[config.mk]
export PLATFORM = ihp-sg13g2
export DESIGN_NAME = mpc_cfg_ctrl
export DESIGN_NICKNAME = d
export VERILOG_FILES = /design/src/rtl/mpc_cfg_ctrl.sv
export SDC_FILE = /design/constraint.sdc
export NUM_CORES = 1
export LEC_CHECK = 0
export ABC_AREA = 1
export BUFFER_PORTS_ARGS = -buffer_cell sg13g2_buf_2
export CORE_UTILIZATION = 52
export CTS_BUF_LIST = sg13g2_buf_8
export CTS_CLUSTER_DIAMETER = 80
export DETAILED_ROUTE_END_ITERATION = 7
export GPL_TIMING_DRIVEN = 0
export PLACE_DENSITY = 0.87
export SYNTH_ARGS = -nofsm -noshare
export SYNTH_HDL_FRONTEND = slang
export SYNTH_SLANG_ARGS = --single-unit
[constraint.sdc]
create_clock -name wb_clk_i -period 1.9 [get_ports wb_clk_i]
set_clock_uncertainty 0.2 [all_clocks]
set_input_delay 0.095 -clock wb_clk_i [delete_from_list [all_inputs] [get_ports wb_clk_i]]
set_output_delay 0.095 -clock wb_clk_i [all_outputs]
set_load 0.01 [all_outputs]
[src/rtl/mpc_cfg_ctrl.sv]
// Wishbone-programmable configuration source for the pad/bus multiplexer.
// Every change runs drain -> switch -> settle with the pads isolated throughout.
module mpc_cfg_ctrl #(
  parameter logic [31:0] BASE_ADDR = 32'h3000_0000,
  parameter logic [3:0]  RESET_CFG = 4'h0,
  parameter int unsigned GUARD_W   = 8,
  parameter int unsigned GUARD_RST = 16
) (
  input  logic        wb_clk_i,
  input  logic        wb_rst_i,
  input  logic        wbs_stb_i,
  input  logic        wbs_cyc_i,
  input  logic        wbs_we_i,
  input  logic [3:0]  wbs_sel_i,
  input  logic [31:0] wbs_dat_i,
  input  logic [31:0] wbs_adr_i,
  output logic        wbs_ack_o,
  output logic [31:0] wbs_dat_o,
  output logic [3:0]  configuration,
  output logic        isolate,
  output logic        cfg_done
);

  localparam int unsigned DW = (GUARD_W > 4) ? GUARD_W : 4;

  typedef enum logic [1:0] {
    IDLE   = 2'd0,
    DRAIN  = 2'd1,
    SWITCH = 2'd2,
    SETTLE = 2'd3
  } state_e;

  state_e               state_q, state_d;
  logic [GUARD_W-1:0]   cnt_q, cnt_d;
  logic [GUARD_W-1:0]   guard_q, guard_d;
  logic [3:0]           target_q, target_d;
  logic [3:0]           cfg_q, cfg_d;
  logic                 ovr_q, ovr_d;
  logic                 isolate_q, isolate_d;
  logic                 done_q, done_d;
  logic                 ack_q, ack_d;
  logic [31:0]          dat_q, dat_d;
  logic                 req_we_q, req_we_d;
  logic [7:0]           req_off_q, req_off_d;
  logic [3:0]           req_sel_q, req_sel_d;
  logic [DW-1:0]        req_dat_q, req_dat_d;

  logic                 hit, wr_cfg, wr_guard, wr_w1c;
  logic [GUARD_W-1:0]   guard_eff, gmask;
  logic [31:0]          rdata;
  logic                 unused_ok;

  assign unused_ok = ^{wbs_dat_i[31:DW], req_sel_q};

  // Bus front end: the request is captured on the hit and acted on during the ack cycle.
  always_comb begin
    hit       = wbs_stb_i & wbs_cyc_i & (wbs_adr_i[31:8] == BASE_ADDR[31:8]) & ~ack_q;
    ack_d     = hit;
    req_we_d  = hit ? wbs_we_i : req_we_q;
    req_off_d = hit ? wbs_adr_i[7:0] : req_off_q;
    req_sel_d = hit ? wbs_sel_i : req_sel_q;
    req_dat_d = hit ? wbs_dat_i[DW-1:0] : req_dat_q;

    unique case (wbs_adr_i[7:0])
      8'h00:   rdata = 32'(cfg_q);
      8'h04:   rdata = 32'(guard_q);
      8'h08:   rdata = 32'({ovr_q, state_q, (state_q != IDLE)});
      default: rdata = 32'h0;
    endcase
    dat_d = (hit && !wbs_we_i) ? rdata : 32'h0;
  end

  always_comb begin
    wr_cfg   = ack_q & req_we_q & (req_off_q == 8'h00) & req_sel_q[0];
    wr_guard = ack_q & req_we_q & (req_off_q == 8'h04);
    wr_w1c   = ack_q & req_we_q & (req_off_q == 8'h08) & req_sel_q[0] & req_dat_q[3];
    guard_eff = (guard_q == '0) ? GUARD_W'(1) : guard_q;
    for (int i = 0; i < int'(GUARD_W); i++) gmask[i] = req_sel_q[i / 8];
    guard_d = wr_guard ? ((guard_q & ~gmask) | (req_dat_q[GUARD_W-1:0] & gmask)) : guard_q;
  end

  // Sequencer: guard counters hold at 1 rather than wrapping.
  always_comb begin
    state_d  = state_q;
    cnt_d    = cnt_q;
    target_d = target_q;
    cfg_d    = cfg_q;
    ovr_d    = ovr_q;
    done_d   = 1'b0;

    if (wr_w1c) ovr_d = 1'b0;

    unique case (state_q)
      IDLE: begin
        if (wr_cfg && (req_dat_q[3:0] != cfg_q)) begin
          target_d = req_dat_q[3:0];
          cnt_d    = guard_eff;
          state_d  = DRAIN;
        end
      end
      DRAIN: begin
        if (cnt_q <= GUARD_W'(1)) state_d = SWITCH;
        else                      cnt_d   = cnt_q - GUARD_W'(1);
      end
      SWITCH: begin
        cfg_d   = target_q;
        cnt_d   = guard_eff;
        state_d = SETTLE;
      end
      SETTLE: begin
        if (cnt_q <= GUARD_W'(1)) begin
          state_d = IDLE;
          done_d  = 1'b1;
        end else begin
          cnt_d = cnt_q - GUARD_W'(1);
        end
      end
      default: state_d = IDLE;
    endcase

    // A dropped write must win over a simultaneous clear.
    if (wr_cfg && (state_q != IDLE)) ovr_d = 1'b1;

    isolate_d = (state_d != IDLE);
  end

  always_ff @(posedge wb_clk_i or posedge wb_rst_i) begin
    if (wb_rst_i) begin
      state_q   <= IDLE;
      cnt_q     <= '0;
      guard_q   <= GUARD_W'(GUARD_RST);
      target_q  <= RESET_CFG;
      cfg_q     <= RESET_CFG;
      ovr_q     <= 1'b0;
      isolate_q <= 1'b0;
      done_q    <= 1'b0;
      ack_q     <= 1'b0;
      dat_q     <= 32'h0;
      req_we_q  <= 1'b0;
      req_off_q <= 8'h00;
      req_sel_q <= 4'h0;
      req_dat_q <= '0;
    end else begin
      state_q   <= state_d;
      cnt_q     <= cnt_d;
      guard_q   <= guard_d;
      target_q  <= target_d;
      cfg_q     <= cfg_d;
      ovr_q     <= ovr_d;
      isolate_q <= isolate_d;
      done_q    <= done_d;
      ack_q     <= ack_d;
      dat_q     <= dat_d;
      req_we_q  <= req_we_d;
      req_off_q <= req_off_d;
      req_sel_q <= req_sel_d;
      req_dat_q <= req_dat_d;
    end
  end

  assign wbs_ack_o     = ack_q;
  assign wbs_dat_o     = dat_q;
  assign configuration = cfg_q;
  assign isolate       = isolate_q;
  assign cfg_done      = done_q;

endmodule

==> summary.txt, run 1 <==
Global route
  • Vias in the first global route: 2727
  • GR Layer Usage Metal4: 0.00983
  • Antenna violations before repair: 0
  • Most Crowded Layer GR: Metal2
  • Largest net degree at the start of global routing: 9
  • Congestion Overflow GR: 0
  • Gr usage total: 0.0837
  • Global Route Metal2 Usage: 0.211
  • First-pass GRT wire length: 17.0 mm
  • Grt Metal3 use: 0.125

Timing
  • Slew Limit Headroom: 0.870
  • Hold slack: 0.0218 ns
  • Final Critical Period: 1.73 ns
  • Actual slew at the worst max-slew pin: 0.326 ns
  • Final hold viol count: 0
  • FMAX: 0.578 GHz
  • Max-fanout violation count: 0
  • RSZ-0062 raised after global routing: false
  • Final WS setup: 0.169 ns
  • Setup_tns: 0 ns
  • Max-slew violation count: 0
  • Final clock period utilization by the worst path: 0.911
  • Setup violations, final: 0

Route
  • DRC viols: 0
  • Post-route ant nets: 0
  • WL final: 10.6 mm
  • Vias: 2634
  • WL/cell: 21.9 µm
  • 1st-pass router iterations: 4
  • Initial DRC Count: 135
  • Drt via density: 5.46

Synth
  • Cells after Synth: 353
  • Netlist cell types: 27
  • Sequential fraction of the synthesis area: 0.526
  • Top_reg_cell synth: dfrbpq_1
  • Post-synth top cells: 79 x nand2_1, 56 x dfrbpq_1, 43 x inv_1, 36 x o21ai_1
  • Synth Cell Area: 5210 µm²
  • Synth Warn #: 1
  • Post-synth top area cell: dfrbpq_1
  • Mapped Avg Cell Area: 14.8 µm²
  • Synth top area share: 0.526
  • Synthesized flop and latch total: 56
  • Area contributors post-synth: dfrbpq_1 53%, nand2_1 11%, o21ai_1 6.3%
  • Count leader, synth: nand2_1

Clock network
  • Clock transition at the registers of the reported paths: 0.03 ns
  • Clk Latency, worst-skew pair: 0.18 ns
  • CTS resizes: 0
  • Clk root buf: buf_8
  • CTS buffer count: 9
  • CTS max path bufs: 2
  • Clk sinks: 56
  • Postcts setup bufs: 0
  • H-tree Lvls: 3
  • TritonCTS clock tree: done

Finish
  • Post-route cell area: 6570 µm²
  • Non-Filler Instances: 482
  • Area growth, synth to finish: 26.0%
  • Nets@finish: 557
  • Fillers: 472
  • Post-layout util: 0.669
  • # diodes: 0
  • Area of the multi-input gates: 1950 µm²
  • Layout cell share with drive strength beyond 1: 0.178
  • Register Area: 2740 µm²

Place
  • Post-DP HPWL: 8.20 mm
  • Inst Count DP: 455
  • RD Place Congestion: 0.522
  • DP Worst Slack: 0.189 ns
  • IO Port Bufs: 60
  • Area post-placement: 6060 µm²

Floorplan
  • Cell Rows: 26
  • Initial cell density of the core: 0.531
  • Tap Cells: 0
  • Chip Height: 135 µm
  • # IOs: 112
  • Die area: 18300 µm²
  • Core area: 9810 µm²
  • Die width: 135 µm

Power and ir drop
  • Worst IR Drop VDD: 4670 µV
  • Pleak: 244 nW
  • Power, Total: 2.55 mW
  • PwrDens: 389 nW/µm²

Worst setup path
  • Startpoint types: register
  • WP data required: 1.76 ns
  • Setup crit end kind: register
  • Critical path fanouts, max: 8
  • CP arrival: 1.59 ns
  • Crit Path Category: reg -> reg

Min path
  • HP Class: in -> reg

Status
  • Status: finished, final reports clean

Run
  • Max Cap Viol: 0
-- cell usage in the layout, fill, tap and decap left out, types with 5 or more instances in the layout --
master,count
nand2_1,79
inv_1,43
dlygate4sd3_1,18
xnor2_1,7
buf_1,44
nand4_1,8
nor2_1,25
tielo,24
o21ai_1,36
nand3_1,18
dfrbpq_1,56
nor3_1,8
nor4_1,5
buf_8,10
buf_2,64
a21oi_1,10
-- final cells by class --
cell class,count,area share
buffer,32,0.0412
clock buffer,9,0.0323
inverter,44,0.0373
multi-input combinational,220,0.296
sequential,56,0.418
tie,24,0.0265
timing repair buffer,97,0.149
-- path summary, 6_finish.rpt --
path                        startpoint            to  slack, ns  depth (start not counted)
hold reg to reg            target_q[3]   target_q[3]       0.09                          2
setup reg to reg            state_q[0]       isolate       0.17                         10
hold / removal               wbs_cyc_i  req_dat_q[6]       0.02                          5
min in group asynchronous     wb_rst_i   target_q[1]       0.08                          3
max in group asynchronous     wb_rst_i  req_dat_q[1]       0.88                          5
setup / recovery            state_q[0]       isolate       0.17                         10
-- registers in the layout (all words and copies together) (netlist names) --
register and cells:
req_off_q 8, isolate 1, wbs_ack_o 1, cfg_done 1, ovr_q 1, target_q 4, req_dat_q 8, state_q 2
cnt_q 8, wbs_dat_o 8, req_sel_q 1, req_we_q 1, configuration 4, guard_q 8
-- cells by family (layout without fill, tap and decap cells) --
kind of cell,Yosys count,after routing,share of synthesized area
buffers and inverters,76,182,0.0989
AND/OR/NAND/NOR,161,161,0.256
other,1,24,0.00139
AO/OA/AOI/OAI,48,48,0.0842
XOR/XNOR,7,7,0.0195
flip-flops,56,56,0.526
multiplexers,4,4,0.0139
-- power by group --
part	internal, mW	switching (mW)	total [mW]
Combinational	0.146	0.189	0.335
Clock	0.348	0.263	0.612
Sequential	1.60	0.00764	1.61
Total	2.09	0.460	2.55
-- layer usage --
metal	vias up	share of wire	wire (µm)
Metal3	122	0.42	4420
Metal5	-	0	0
Metal2	1118	0.51	5400
Metal1	1394	-	-
Metal4	0	0.070	740
-- worst max-delay path, cell delays in order (launching register included) --
cell      delay, ns
dfrbpq_1       0.19
buf_8          0.07
buf_1          0.18
inv_4          0.06
nor2_2         0.05
nand4_1        0.20
nand2_2        0.08
buf_1          0.18
nand2_2        0.11
buf_1          0.16
or2_1          0.14
-- repair_timing --
| action | CTS | global route |
|---|---|---|
| setup endpoints to repair | 0 | 0 |
| endpoints found under the hold margin | 22 | 0 |
| hold buffers | 18 | 0 |
(Power assumes the default switching activity.)
==> run 2, diff against run 1 <==
--- a/config.mk
+++ b/config.mk
@@ -13,6 +13,7 @@
 export DETAILED_ROUTE_END_ITERATION = 7
 export GPL_TIMING_DRIVEN = 0
 export PLACE_DENSITY = 0.87
+export RECOVER_POWER = 25
 export SYNTH_ARGS = -nofsm -noshare
 export SYNTH_HDL_FRONTEND = slang
 export SYNTH_SLANG_ARGS = --single-unit
==> run 2 against run 1 <==
  * Largest cell class unchanged
  * Setup slack gained 0.0034 ns
  * Flip-flop and latch count stayed put
  * Non-clock buffer count did not move
  * Critical endpoint unchanged
==> summary.txt, run 2 (synthesized netlist as in run 1, its figures left out) <==
Worst setup path
  • CP arrival: 1.59 ns (about the same)
  • Crit Path Category: reg -> reg
  • Setup crit end kind: register
  • Startpoint types: register
  • Critical path fanouts, max: 8 (unchanged)
  • WP data required: 1.76 ns (about the same)

Finish
  • Commonest non-fill, non-tap cell in the layout: nand2_1
  • Nets@finish: 557 (unchanged)
  • Commonest cells after routing, fill and taps aside: 79 x nand2_1, 56 x dfrbpq_1, 54 x buf_2, 54 x buf_1, 43 x inv_1
  • Area growth, synth to finish: 25.7%
  • # diodes: 0 (unchanged)
  • Non-Filler Instances: 482 (unchanged)
  • Layout cell share with drive strength beyond 1: 0.158 (-0.0207)

Power and ir drop
  • Internal: 2.09 mW (about the same)
  • Clk pwr share: 0.240 (about the same)
  • Switching part of the total: 0.180 (about the same)
  • Sequential power share: 0.629 (about the same)
  • PwrDens: 390 nW/µm² (+0.28%)
  • Power, Total: 2.55 mW (about the same)
  • Worst IR Drop VDD: 4340 µV (-7.1%)
  • Gate power share: 0.131 (about the same)
  • Pleak: 243 nW (about the same)
  • P_sw: 460 µW (about the same)

Floorplan
  • Core area: 9810 µm² (unchanged)
  • # IOs: 112 (unchanged)
  • Initial cell density of the core: 0.531 (unchanged)
  • Die area: 18300 µm² (unchanged)
  • Chip Height: 135 µm (unchanged)
  • Die width: 135 µm (unchanged)
  • Tap Cells: 0 (unchanged)
  • Cell Rows: 26 (unchanged)

Route
  • 1st-pass router iterations: 4 (unchanged)
  • Post-route ant nets: 0 (unchanged)
  • WL final: 10.5 mm (-0.27%)
  • DRC viols: 0 (unchanged)
  • Vias: 2628 (-0.23%)
  • Initial DRC Count: 127 (-5.9%)
  • WL/cell: 21.8 µm (-0.27%)
  • Drt via density: 5.45 (-0.23%)

Place
  • Inst Count DP: 455 (unchanged)
  • Post-DP HPWL: 8.20 mm (unchanged)
  • RD Place Congestion: 0.522 (unchanged)
  • IO Port Bufs: 60 (unchanged)
  • DP Worst Slack: 0.189 ns (unchanged)

Timing
  • Setup_tns: 0 ns (unchanged)
  • Actual slew at the worst max-slew pin: 0.326 ns (-0.000445 ns)
  • Final WS setup: 0.173 ns (+0.00341 ns)
  • Slew Limit Headroom: 0.870 (about the same)
  • Final hold viol count: 0 (unchanged)
  • FMAX: 0.579 GHz (+0.20%)
  • Setup violations, final: 0 (unchanged)
  • RSZ-0062 raised after global routing: false
  • Final clock period utilization by the worst path: 0.909 (-0.00179)
  • Hold slack: 0.0216 ns (-0.000220 ns)
  • Max-fanout violation count: 0 (unchanged)
  • Max-slew violation count: 0 (unchanged)
  • Final Critical Period: 1.73 ns (-0.00341 ns)

Global route
  • Vias in the first global route: 2727 (unchanged)
  • Congestion Overflow GR: 0 (unchanged)
  • Gr usage total: 0.0837 (unchanged)
  • Antenna violations before repair: 0 (unchanged)
  • Largest net degree at the start of global routing: 9 (unchanged)
  • First-pass GRT wire length: 17.0 mm (unchanged)

Run
  • Max Cap Viol: 0 (unchanged)

Clock network
  • Clk sinks: 56 (unchanged)
  • Clk Latency, worst-skew pair: 0.18 ns (about the same)
  • CTS buffer count: 9 (unchanged)
  • CTS max path bufs: 2 (unchanged)
  • Clock transition at the registers of the reported paths: 0.03 ns (about the same)
  • Clk root buf: buf_8
  • TritonCTS clock tree: done
  • H-tree Lvls: 3 (unchanged)

Min path
  • HP Class: in -> reg

Status
  • Status: finished, final reports clean
-- run 2: cell count changes in the layout (fill, tap and decap cells not counted) --
cell   before  now
buf_1      44   54
buf_2      64   54
-- run 2: cell type report --
cell class / count / area, µm²
fill: 476 / 3260
sequential: 56 / 2740
multi-input combinational: 220 / 1950
timing repair buffer: 97 / 958
buffer: 32 / 270
inverter: 44 / 245
clock buffer: 9 / 212
tie: 24 / 174
-- run 2: path summary, 6_finish.rpt --
path                              from           end  slack, ns  cells past startpoint
setup / recovery            state_q[0]       isolate       0.17                     10
hold / removal               wbs_cyc_i  req_dat_q[6]       0.02                      5
setup reg to reg            state_q[0]       isolate       0.17                     10
hold reg to reg            target_q[3]   target_q[3]       0.09                      2
max in group asynchronous     wb_rst_i  req_dat_q[1]       0.88                      5
min in group asynchronous     wb_rst_i   target_q[1]       0.08                      3
-- run 2: critical path: stages (launching register included) --
cell      delay, ns
dfrbpq_1       0.19
buf_8          0.07
buf_1          0.18
inv_4          0.06
nor2_2         0.05
nand4_1        0.20
nand2_2        0.08
buf_1          0.18
nand2_2        0.11
buf_1          0.16
or2_1          0.14
-- run 2: per-stage QoR --
| step | utilization | instance area, µm² |
|---|---|---|
| after floorplan | - | 5380 |
| after global placement | 0.604 | 5920 |
| after detailed placement | 0.618 | 6060 |
| after CTS | 0.669 | 6570 |
| after global routing | 0.667 | 6550 |
| final | 0.667 | 6550 |
-- run 2: routing by layer --
layer	wire [µm]	up-vias	track usage	part of all wire
Metal1	-	1396	-	-
Metal2	5390	1116	0.211	0.51
Metal3	4400	116	0.125	0.42
Metal4	735	0	0.00983	0.070
Metal5	0	-	0	0
-- run 2: what timing repair did --
item / 4_1_cts / 5_1_grt
setup buffers: 0 / 0
resized for setup: 0 / 0
hold buffers: 18 / 0
endpoints found under the setup margin: 0 / 0
endpoints found under the hold margin: 22 / 0
-- run 2: power by group through the flow --
stage                     sequential, mW  combinational, mW  clock, mW
final                               1.61              0.335      0.612
after floorplan                     1.62              0.201          0
after detailed placement            1.62              0.306          0
after global placement              1.62              0.271          0
after CTS                           1.61              0.328      0.621
after global routing                1.61              0.370      0.662
==> run 3, diff against run 2 <==
--- a/config.mk
+++ b/config.mk
@@ -10,9 +10,10 @@
 export CORE_UTILIZATION = 52
 export CTS_BUF_LIST = sg13g2_buf_8
 export CTS_CLUSTER_DIAMETER = 80
+export CTS_CLUSTER_SIZE = 4
 export DETAILED_ROUTE_END_ITERATION = 7
 export GPL_TIMING_DRIVEN = 0
-export PLACE_DENSITY = 0.87
+export PLACE_DENSITY = 0.83
 export RECOVER_POWER = 25
 export SYNTH_ARGS = -nofsm -noshare
 export SYNTH_HDL_FRONTEND = slang
==> run 3 against run 2 <==
  * Core utilization is essentially flat
  * Setup slack better by 0.017 ns
  * Die area unchanged
  * Wire length fell by 0.78%
  * Clock power shrank 0.8%
  * Largest cell class unchanged
==> summary.txt, run 3 (synthesized netlist as in run 1, its figures left out) <==
Clock network
  • Clk sinks: 56 (unchanged)
  • Clock transition at the registers of the reported paths: 0.03 ns (about the same)
  • TritonCTS clock tree: done
  • Clk Latency, worst-skew pair: 0.18 ns (about the same)
  • Postcts setup bufs: 0 (unchanged)
  • H-tree Lvls: 3 (unchanged)
  • CTS max path bufs: 2 (unchanged)
  • CTS buffer count: 9 (unchanged)
  • Clk root buf: buf_8

Finish
  • Area growth, synth to finish: 25.6% (about the same)
  • Post-layout util: 0.667 (about the same)
  • Commonest cells after routing, fill and taps aside: 79 x nand2_1, 56 x dfrbpq_1, 55 x buf_1
  • Commonest non-fill, non-tap cell in the layout: nand2_1
  • Nets@finish: 557 (unchanged)
  • Layout cell share with drive strength beyond 1: 0.156 (-0.00207)
  • Non-Filler Instances: 482 (unchanged)
  • # diodes: 0 (unchanged)
  • Fillers: 499 (+4.8%)

Route
  • DRC viols: 0 (unchanged)
  • Metal3 Wirelength: 4.41 mm (+0.16%)
  • Metal2 WL: 5.43 mm (+0.84%)
  • Initial DRC Count: 95 (-25%)
  • DR WL Metal4: 601 µm (-18%)
  • 1st-pass router iterations: 4 (unchanged)
  • Drt via density: 5.47 (+0.30%)
  • WL/cell: 21.7 µm (-0.78%)
  • Vias: 2636 (+0.30%)
  • WL final: 10.4 mm (-0.78%)
  • Post-route ant nets: 0 (unchanged)

Place
  • Post-DP HPWL: 8.13 mm (-0.90%)
  • Inst Count DP: 455 (unchanged)
  • RD Place Congestion: 0.530 (+1.4%)
  • DP Worst Slack: 0.193 ns (+0.00454 ns)
  • IO Port Bufs: 60 (unchanged)

Floorplan
  • Tap Cells: 0 (unchanged)
  • Core area: 9810 µm² (unchanged)
  • Die area: 18300 µm² (unchanged)
  • Chip Height: 135 µm (unchanged)
  • Die width: 135 µm (unchanged)
  • Cell Rows: 26 (unchanged)
  • Initial cell density of the core: 0.531 (unchanged)
  • # IOs: 112 (unchanged)

Timing
  • Max-slew violation count: 0 (unchanged)
  • FMAX: 0.585 GHz (+0.99%)
  • Setup_tns: 0 ns (unchanged)
  • Slew Limit Headroom: 0.879 (+0.00932)
  • RSZ-0062 raised after global routing: false
  • Actual slew at the worst max-slew pin: 0.302 ns (-0.0234 ns)
  • Final WS setup: 0.190 ns (+0.0169 ns)
  • Final Critical Period: 1.71 ns (-0.0169 ns)
  • Final hold viol count: 0 (unchanged)
  • Setup violations, final: 0 (unchanged)
  • Final clock period utilization by the worst path: 0.900 (-0.00891)
  • Max-fanout violation count: 0 (unchanged)

Global route
  • Largest net degree at the start of global routing: 9 (unchanged)
  • First-pass GRT wire length: 16.8 mm (-0.97%)
  • Vias in the first global route: 2677 (-1.8%)
  • Antenna violations before repair: 0 (unchanged)
  • Congestion Overflow GR: 0 (unchanged)
  • Gr usage total: 0.0830 (-0.000732)

Power and ir drop
  • Worst IR Drop VDD: 3680 µV (-15%)
  • Pleak: 240 nW (-1.3%)
  • Power, Total: 2.55 mW (-0.11%)
  • PwrDens: 390 nW/µm² (about the same)

Worst setup path
  • Setup crit end kind: register
  • WP data required: 1.76 ns (about the same)
  • CP arrival: 1.57 ns (-0.02 ns)
  • Startpoint types: register
  • Crit Path Category: reg -> reg
  • Critical path fanouts, max: 8 (unchanged)

Status
  • Status: finished, final reports clean

Run
  • Max Cap Viol: 0 (unchanged)

Min path
  • HP Class: in -> reg
==> run 3: area by class of cell <==
| type | count | area, µm² | share of cell area |
|---|---|---|---|
| multi-input combinational | 220 | 1950 | 0.297 |
| timing repair buffer | 97 | 956 | 0.146 |
| sequential | 56 | 2740 | 0.419 |
| tie | 24 | 174 | 0.0266 |
| inverter | 44 | 245 | 0.0374 |
| buffer | 32 | 270 | 0.0413 |
| clock buffer | 9 | 212 | 0.0324 |
==> run 3: path summary, 6_finish.rpt <==
path	start	end	slack [ns]	depth (start not counted)
hold / removal	wbs_cyc_i	req_dat_q[5]	0.02	5
min in group asynchronous	wb_rst_i	guard_q[1]	0.09	3
setup / recovery	state_q[0]	isolate	0.19	10
max in group asynchronous	wb_rst_i	configuration[0]	0.86	5
hold reg to reg	req_dat_q[4]	guard_q[4]	0.08	1
setup reg to reg	state_q[0]	isolate	0.19	10
==> run 3: power by group <==
part           total, mW  internal (mW)  switching, mW
logic              0.337          0.146          0.191
clock network      0.607          0.348          0.259
registers           1.61           1.60        0.00766
==> run 3: critical path: stages, from the launching register on <==
cell      delay [ns]
dfrbpq_1        0.19
buf_8           0.07
buf_1           0.18
inv_4           0.06
nor2_2          0.05
nand4_1         0.18
nand2_2         0.07
buf_1           0.18
nand2_2         0.11
buf_1           0.16
or2_1           0.14
==> run 3: what timing repair did <==
item | 4_1_cts | 5_1_grt
hold endpoints to repair | 22 | 0
hold buffers | 18 | 0
resized for setup | 0 | 0
==> run 3: per-layer routing <==
layer	vias to the layer above	part of all wire	track usage
Metal2	1155	0.52	0.219
Metal1	1392	-	-
Metal3	89	0.42	0.121
Metal5	-	0	0
Metal4	0	0.058	0.00414
==> run 3: through the flow <==
step | hold slack, ns | instance area [µm²]
2_1_floorplan | -0.00561 | 5380
3_3_place_gp | 0.0617 | 5920
3_5_place_dp | 0.0624 | 6060
4_1_cts | 0.0177 | 6570
5_1_grt | 0.0460 | 6550
6_report | 0.0206 | 6550
